$ cat src/rtl/alu_result_stage_pkg.sv
// Shared ALU definitions: unit-select codes, result-entry field layout and
// the occupancy encoding used by the registered result stage.
package alu_result_stage_pkg;

    localparam logic [1:0] UNIT_ADD   = 2'b00;
    localparam logic [1:0] UNIT_BOOL  = 2'b01;
    localparam logic [1:0] UNIT_SHIFT = 2'b10;
    localparam logic [1:0] UNIT_CMP   = 2'b11;

    // Entry = {res, z, v, n, unit}; total width is WIDTH + ENTRY_META_W.
    localparam int ENTRY_META_W = 5;
    localparam int UNIT_LSB     = 0;
    localparam int N_BIT        = 2;
    localparam int V_BIT        = 3;
    localparam int Z_BIT        = 4;
    localparam int RES_LSB      = 5;

    // Encoded as {main_v, skid_v}; 2'b01 is never legal.
    typedef enum logic [1:0] {
        ST_EMPTY = 2'b00,
        ST_ONE   = 2'b10,
        ST_FULL  = 2'b11
    } state_t;

    function automatic int entry_width(input int width);
        return width + ENTRY_META_W;
    endfunction

endpackage

$ cat src/rtl/alu_result_mux.sv
// Combinational unit-result select with zero/overflow/negative flag formation.
// Packs the outcome into one result entry; usable without the register stage.
module alu_result_mux
    import alu_result_stage_pkg::*;
#(
    parameter int WIDTH = 8
) (
    input  logic [1:0]                      unit_i,
    input  logic [WIDTH-1:0]                add_res_i,
    input  logic [WIDTH-1:0]                bool_res_i,
    input  logic [WIDTH-1:0]                shift_res_i,
    input  logic [WIDTH-1:0]                cmp_res_i,
    input  logic                            add_v_i,
    input  logic                            add_n_i,
    output logic [WIDTH+ENTRY_META_W-1:0]   entry_o
);

    logic [WIDTH-1:0] res;
    logic             is_add;

    always_comb begin
        res = add_res_i;
        case (unit_i)
            UNIT_BOOL:  res = bool_res_i;
            UNIT_SHIFT: res = shift_res_i;
            UNIT_CMP:   res = cmp_res_i;
            default:    res = add_res_i;
        endcase
    end

    assign is_add = (unit_i == UNIT_ADD);

    // Adder flags are meaningless for other units, so they are cleared here.
    always_comb begin
        entry_o                     = '0;
        entry_o[RES_LSB +: WIDTH]   = res;
        entry_o[Z_BIT]              = (res == '0);
        entry_o[V_BIT]              = is_add & add_v_i;
        entry_o[N_BIT]              = is_add & add_n_i;
        entry_o[UNIT_LSB +: 2]      = unit_i;
    end

endmodule

$ cat src/rtl/alu_result_stage.sv
// Registered ALU output stage: selects one unit result and holds it in a
// two-entry skid buffer behind a valid/ready handshake toward writeback.
module alu_result_stage
    import alu_result_stage_pkg::*;
#(
    parameter int WIDTH = 8
) (
    input  logic              clk,
    input  logic              rst_n,
    input  logic              in_valid,
    output logic              in_ready,
    input  logic [5:0]        alufn,
    input  logic [WIDTH-1:0]  add_res,
    input  logic [WIDTH-1:0]  bool_res,
    input  logic [WIDTH-1:0]  shift_res,
    input  logic [WIDTH-1:0]  cmp_res,
    input  logic              add_v,
    input  logic              add_n,
    output logic              out_valid,
    input  logic              out_ready,
    output logic [WIDTH-1:0]  out_res,
    output logic              out_z,
    output logic              out_v,
    output logic              out_n,
    output logic [1:0]        out_unit
);

    localparam int EW = entry_width(WIDTH);

    // Handshake: a transfer happens on a rising edge where valid && ready;
    // the sender holds its payload stable until then, ready never waits on valid.
    state_t          state_q, state_d;
    logic [EW-1:0]   main_q, main_d;
    logic [EW-1:0]   skid_q, skid_d;
    logic [EW-1:0]   mux_entry;
    logic            accept, drain;
    logic            unused_alufn_lo;

    assign unused_alufn_lo = ^alufn[3:0];

    alu_result_mux #(.WIDTH(WIDTH)) u_mux (
        .unit_i      (alufn[5:4]),
        .add_res_i   (add_res),
        .bool_res_i  (bool_res),
        .shift_res_i (shift_res),
        .cmp_res_i   (cmp_res),
        .add_v_i     (add_v),
        .add_n_i     (add_n),
        .entry_o     (mux_entry)
    );

    assign accept = in_valid & in_ready;
    assign drain  = out_valid & out_ready;

    always_ff @(posedge clk or negedge rst_n) begin
        if (!rst_n) begin
            state_q <= ST_EMPTY;
            main_q  <= '0;
            skid_q  <= '0;
        end else begin
            state_q <= state_d;
            main_q  <= main_d;
            skid_q  <= skid_d;
        end
    end

    always_comb begin
        state_d = state_q;
        main_d  = main_q;
        skid_d  = skid_q;
        case (state_q)
            ST_EMPTY: begin
                if (accept) begin
                    main_d  = mux_entry;
                    state_d = ST_ONE;
                end
            end
            ST_ONE: begin
                if (accept && drain) begin
                    main_d = mux_entry;
                end else if (accept) begin
                    skid_d  = mux_entry;
                    state_d = ST_FULL;
                end else if (drain) begin
                    state_d = ST_EMPTY;
                end
            end
            ST_FULL: begin
                if (drain) begin
                    main_d  = skid_q;
                    state_d = ST_ONE;
                end
            end
            default: state_d = ST_EMPTY;
        endcase
    end

    // All outputs derive from registers only, so no input-to-output path exists.
    always_comb begin
        in_ready  = (state_q != ST_FULL);
        out_valid = (state_q == ST_ONE) || (state_q == ST_FULL);
        out_res   = main_q[RES_LSB +: WIDTH];
        out_z     = main_q[Z_BIT];
        out_v     = main_q[V_BIT];
        out_n     = main_q[N_BIT];
        out_unit  = main_q[UNIT_LSB +: 2];
    end

    a_no_skid_without_main: assert property (@(posedge clk) disable iff (!rst_n)
        (state_q == ST_EMPTY) || (state_q == ST_ONE) || (state_q == ST_FULL));

endmodule
$ cat config.mk
export PLATFORM = asap7
export DESIGN_NAME = alu_result_stage
export DESIGN_NICKNAME = d
export VERILOG_FILES = /design/src/rtl/alu_result_stage_pkg.sv /design/src/rtl/alu_result_mux.sv /design/src/rtl/alu_result_stage.sv
export SDC_FILE = /design/constraint.sdc
export NUM_CORES = 1
export LEC_CHECK = 0
export ABC_AREA = 1
export BUFFER_PORTS_ARGS = -buffer_cell BUFx2_ASAP7_75t_R
export CORE_UTILIZATION = 58
export CORNER = BC
export DETAILED_ROUTE_END_ITERATION = 10
export PLACE_DENSITY = 0.93
export SLEW_MARGIN = 20
export SYNTH_ARGS = -nofsm -noshare
export SYNTH_HDL_FRONTEND = slang
export SYNTH_SLANG_ARGS = --single-unit
$ cat constraint.sdc
# times in ps, capacitances in fF
create_clock -name clk -period 470 [get_ports clk]
set_clock_uncertainty 15 [all_clocks]
set_input_delay 47 -clock clk [delete_from_list [all_inputs] [get_ports clk]]
set_output_delay 47 -clock clk [all_outputs]
set_load 2 [all_outputs]
==> results.md, run 1 <==
- Layout area overhead: 17.8%
- Layout cell share with drive strength beyond 1: 35.0%
- CTS buffer count: 3
- Worst-Skew Late Latency: 37 ps
- Average wire per standard cell: 1.42 um
- CP Class: reg -> out
- FF/Latch Area: 10.6 um2
- Final WL: 465 um
- Most used DFF post-synth: DFFASRHQNx1
- Fillers: 254
- Peak supply drop: 1.78 mV
- FF-to-FF setup slack: 197 ps
- Pin count of the biggest net entering global routing: 29
- Most instantiated cells after synthesis: 28 x AO21x1, 28 x DFFASRHQNx1, 24 x INVx1
- Netlist cell types: 22
- Post-CTS Hold Fix Bufs: 0
- Outcome: complete, no violations
- RD Place Congestion: 0.497
- Placed Instance Area: 34.0 um2
- GRT Total Usage: 7.77%
- Yosys top cell area share: 36.5%
- Seq/Total Area, Yosys: 36.5%
- Worst setup EP type: primary output
- HPWL after detailed placement: 384 um
- Number of vias per cell: 5.70
- Reg2reg start: state_q[0]
- Min Clock Period, post-route: 281 ps
- Synth area leader: DFFASRHQNx1
- Synth area leaders: DFFASRHQNx1 37%, NAND3x1 11%, AO21x1 8.4%
- Worst r2r path cells: 6
- Vias: 1,864
- Post-DRT Antenna Nets: 0
- TritonRoute pass-1 iters: 3
- First-pass GRT wire length: 811 um
- Final number of hold-violating endpoints: 0
- Crit path arrival time: 219 ps
- Antenna diodes: 0
- Die X: 9.08 um
- Setup_tns: 0 ps
- Design Area, Final: 34.2 um2
- Number of global-route vias before repair: 1,901
- Post-cts resize count: 0
- DR WL M4: 66 um
- Nets: 323
- H-tree depth: 1
- Die ar.: 82.4 um2
- TritonCTS clock tree: built
- Fmax: 3560 MHz
- FP Rows: 25
- RSZ-0062 raised after global routing: no
- Synthesized area: 29.1 um2
- 1st-iter DRT viols: 28
- Worst Tran Pin Value: 121 ps
- Hold Crit Class: in -> async
- # IOs: 59
- DRC viols: 0
- Syn avg cell area: 0.142 um2
- Core Area: 47.4 um2
- P_leak: 0.0171 uW
- WL M2: 160 um
- Yosys warnings: 1
- Startpoint types: flop
- Chip height: 9.08 um
- CTS max path bufs: 2
- I/O Buffers: 54
- Ys async rst share: 100%
- Worst-path clk slew: 31 ps
- Final Max Tran Viols: 0
- Setup Fix Bufs, Post-CTS: 0
- Crit-path max FO: 15
- GR Overflow Total: 0
- Initial Utilization: 61.3%
- Worst Path Required: 408 ps
- Clock Tree Root: BUFx2
- DR WL M3: 223 um
- Slew margin rel.: 62.3%
- Syn Inst Count: 205
- Power density over the cells: 7940 nW/um2
- Multi-input gate area: 15.6 um2
- Final Cycle Share: 59.7%
- Max Cap Viol: 0
- Final setup vio count: 0
- Clock Sink Count: 28
- FF-to-FF End: main_q[3]
- Yosys reg bits: 28
==> report_power, final <==
group	total, uW	switching (uW)	internal [uW]
Combinational	116	63.1	52.5
Sequential	123	14.4	108
Clock	33.4	24.6	8.81
Total	272	102	170
==> metal layers <==
layer	share of wire, %	vias up	track usage [%]
M5	3.2	0	2.44
M4	14	17	3.98
M1	-	773	-
M6	0	0	0
M3	48	107	14.9
M2	34	967	16.8
M7	0	-	0
==> critical path, cell delays in order, from the launching register on <==
cell and delay (ps):
DFFASRHQNx1 54, NOR2x1 41, INVx1 53, BUFx2 30
==> kinds of logic after synthesis <==
group	count (synthesis)	share of synthesized area (%)
other	1	0.151
flip-flops	28	36.5
AO/OA/AOI/OAI	56	19.6
AND/OR/NAND/NOR	82	34.1
buffers and inverters	38	9.63
==> cell usage in the layout, fill, tap and decap left out <==
master	count
TIEHIx1	28
OAI21x1	12
AOI21x1	10
NAND2x2	14
INVx3	1
AO21x1	28
INVx2	1
BUFx2	57
AO22x1	2
NOR2x1	8
AND2x2	11
DFFASRHQNx1	28
NOR2x2	8
OR2x2	1
AND3x1	3
OA21x2	4
INVx1	24
NAND3x1	20
NAND2x1	17
==> area by class of cell <==
class	count	area share [%]
tie cells	28	3.58
flip-flops and latches	28	31.0
clock buffers	3	0.639
inverters	26	3.45
multi-input cells	138	45.6
well taps	50	4.26
repair buffers	54	11.5
==> how the worst max path moves through the flow <==
stage / startpoint / to / slack, ps / depth (start not counted)
floorplan: state_q[0] / main_q[8] / 282 / 7
global placement: state_q[0] / main_q[2] / 200 / 6
detailed placement: state_q[0] / main_q[2] / 199 / 6
CTS: state_q[0] / in_ready / 190 / 3
global route: state_q[0] / in_ready / 179 / 3
finish: state_q[0] / in_ready / 189 / 3
==> flip-flops by register name (all words and copies together), names as in the netlist <==
name,count
main_q,13
skid_q,13
state_q,2
==> stage by stage <==
stage	setup slack [ps]	cells	power (uW)	utilization (%)	hold WS (ps)
floorplan	282	232	216	-	15.1
global placement	200	324	240	71.8	23.0
detailed placement	199	324	242	71.8	23.4
CTS	190	327	273	72.2	4.40
global route	179	327	283	72.2	1.85
finish	189	327	272	72.2	2.05
Power figures use the tool's default switching activity.
==> run 2, diff against run 1 <==
- ABC_AREA: 1 -> 0
- CORE_UTILIZATION: 58 -> 48
- PLACE_DENSITY: 0.93 -> 0.84
- clock period: 470 -> 230 ps (I/O delays scaled with it)
==> results.md, run 2 <==
- Most common cell after layout, fill and taps aside: BUFx2
- Origin of the worst setup path: state_q[1]
- Worst Tran Pin Value: 95.5 ps (-25.1 ps)
- CP peak stage delay: 55 ps (about the same)
- CP Class: reg -> out
- Logic pwr share: 38.0% (-4.5 points)
- Power density over the cells: 16,800 nW/um2 (+110%)
- Antenna diodes: 0 (unchanged)
- Hold Crit Class: in -> reg
- Ys async rst share: 100% (unchanged)
- FF-to-FF setup slack: 34 ps (-163 ps)
- Clock Tree Root: BUFx2
- Nets: 332 (+2.8%)
- Most instantiated cells after synthesis: 36 x INVx1, 28 x DFFASRHQNx1, 28 x OA211x2
- Initial Utilization: 49.2% (-12 points)
- 1st-iter DRT viols: 37 (+32%)
- Core Area: 53.5 um2 (+13%)
- Synthesized area: 26.3 um2 (-9.4%)
- Reg2reg start: state_q[0]
- Die ar.: 88.4 um2 (+7.3%)
- Number of vias per cell: 5.84 (+2.5%)
- Fmax: 4600 MHz
- Max Cap Viol: 0 (unchanged)
- Worst r2r path cells: 5 (-1)
- Seq pwr share: 45.6% (+0.4 points)
- P_leak: 0.0158 uW (-7.9%)
- Average wire per standard cell: 1.44 um (+1.1%)
- Die X: 9.40 um (+3.6%)
- Final WL: 490 um (+5.4%)
- Yosys top cell area share: 40.3% (+3.8 points)
- GR Overflow Total: 0 (unchanged)
- Synth area leaders: DFFASRHQNx1 40%, OA211x2 12%, NOR2x1 7.0%
- Worst setup EP type: primary output
- Setup_tns: 0 ps (unchanged)
- GRT Total Usage: 7.09% (-0.68 points)
- Syn avg cell area: 0.132 um2 (-7.2%)
- Syn Inst Count: 200 (-2.4%)
- Placed Instance Area: 31.8 um2 (-6.4%)
- Chip height: 9.40 um (+3.6%)
- Worst hold slack: -0.308 ps (-2.36 ps)
- Worst-path clk slew: 35 ps (+4 ps)
- Pin count of the biggest net entering global routing: 39 (+34%)
- P_int: 362 uW (+110%)
- First-pass GRT wire length: 819 um (+0.99%)
- Vias: 1,992 (+6.9%)
- TritonRoute pass-1 iters: 3 (unchanged)
- Design Area, Final: 33.0 um2 (-3.7%)
- Layout cell share with drive strength beyond 1: 37.6% (+2.6 points)
- Most used DFF post-synth: DFFASRHQNx1
- Min Clock Period, post-route: 217 ps
- Final setup vio count: 0 (unchanged)
- Path length in cells of the critical path: 4 (+1)
- WP buf/inv: 3 (+1)
- Final Max Tran Viols: 0 (unchanged)
- Clock Sink Count: 28 (unchanged)
- CTS max path bufs: 2 (unchanged)
- Commonest cells after routing, fill and taps aside: 66 x BUFx2, 36 x INVx1, 28 x OA211x2, 28 x DFFASRHQNx1, 28 x TIEHIx1
- Worst Path Required: 192 ps (-216 ps)
- H-tree depth: 1 (unchanged)
- I/O Buffers: 54 (unchanged)
- RD Place Congestion: 0.499 (+0.36%)
- Switching Fraction: 34.5% (-3.0 points)
- Seq/Total Area, Yosys: 40.3% (+3.8 points)
- Slew margin rel.: 70.2% (+7.9 points)
- DRC viols: 0 (unchanged)
- Crit-path cells: NOR2x1 > INVx1 > BUFx3 > BUFx2
- Startpoint types: flop
- Number of global-route vias before repair: 1,842 (-3.1%)
- Layout area overhead: 25.3%
- Yosys warnings: 1 (unchanged)
- Crit path max-delay family: buffers and inverters
- Clock Power Share: 16.5% (+4.2 points)
- CP max stage cell: DFFASRHQNx1
- # IOs: 59 (unchanged)
- Crit-path max FO: 11 (-4)
- Crit path arrival time: 179 ps (-39 ps)
- HPWL after detailed placement: 393 um (+2.3%)
- TritonCTS clock tree: built
- Final Cycle Share: 94.5%
- Most frequent cell after synthesis: INVx1
- Post-DRT Antenna Nets: 0 (unchanged)
- Synth area leader: DFFASRHQNx1
- Sw power: 191 uW (+87%)
- Final number of hold-violating endpoints: 1 (+1)
- CTS buffer count: 3 (unchanged)
- Violated checks: negative hold slack
- Worst-Skew Late Latency: 39 ps (+2 ps)
- RSZ-0062 raised after global routing: no
- Outcome: complete, but fails checks
- FF-to-FF End: main_q[10]
- Fillers: 320 (+26%)
- Yosys reg bits: 28 (unchanged)
- Netlist cell types: 22 (unchanged)
- Peak supply drop: 3.51 mV (+97%)
- Top flop regs: main_q: 13 flops, skid_q: 13 flops, state_q: 2 flops
- Setup crit end: in_ready
- FP Rows: 27 (+8.0%)
-- run 2: kinds of logic (layout without fill, tap and decap cells) --
group | after synthesis | count (layout) | share of synthesized area (%)
AO/OA/AOI/OAI | 64 | 64 | 27.3
other | 1 | 28 | 0.166
AND/OR/NAND/NOR | 57 | 57 | 19.3
buffers and inverters | 50 | 110 | 12.9
flip-flops | 28 | 28 | 40.3
-- run 2: layout make-up --
class	count	area (um2)	area share, %
multi-input cells	121	12.3	37.2
flip-flops and latches	28	10.6	32.2
repair buffers	70	5.32	16.1
inverters	36	1.57	4.77
well taps	54	1.57	4.77
tie cells	28	1.22	3.71
clock buffers	4	0.394	1.19
-- run 2: timing repair --
item,4_1_cts,5_1_grt
gates resized for setup,0,0
endpoints found under the hold margin,32,0
setup buffers,0,1
endpoints found under the setup margin,0,1
hold buffers,9,0
-- run 2: routing by layer --
metal	up-vias	wire (um)	GRT usage (%)
M7	-	0	0
M6	0	0	0
M5	0	30	3.26
M4	30	58	2.98
M3	118	232	13.9
M2	1029	168	14.7
M1	815	-	-
-- run 2: power by group through the flow --
stage          combinational (uW)  clock (uW)  sequential (uW)
6_report                      210        91.1              252
5_1_grt                       221        96.5              255
3_5_place_dp                  205           0              258
2_1_floorplan                 160           0              252
3_3_place_gp                  203           0              256
4_1_cts                       209        92.3              253
-- run 2: worst min path at each step --
stage | from | end | cells after the start
after detailed placement | skid_q[3] | skid_q[3] | 1
after global routing | out_ready | state_q[0] | 4
after global placement | skid_q[3] | skid_q[3] | 1
after floorplan | rst_n | main_q[0] | 0
final | out_ready | state_q[0] | 4
after CTS | out_ready | state_q[0] | 4
-- run 2: through the flow --
stage	hold slack (ps)	instances	utilization (%)	power (uW)	worst slack (ps)
finish	-0.308	341	61.6	553	12.6
global route	1.24	341	61.6	573	7.19
CTS	0.135	340	61.4	555	2.41
detailed placement	23.0	327	59.5	463	33.8
global placement	22.3	327	59.5	459	34.4
floorplan	-8.90	227	-	411	48.4
-- run 2: tightest hold or removal path, delay by kind of cell --
| family | cells | cell delay, ps |
|---|---|---|
| buf+inv | 2 | 23 |
| compound gates | 1 | 13 |
| simple gates | 1 | 9 |
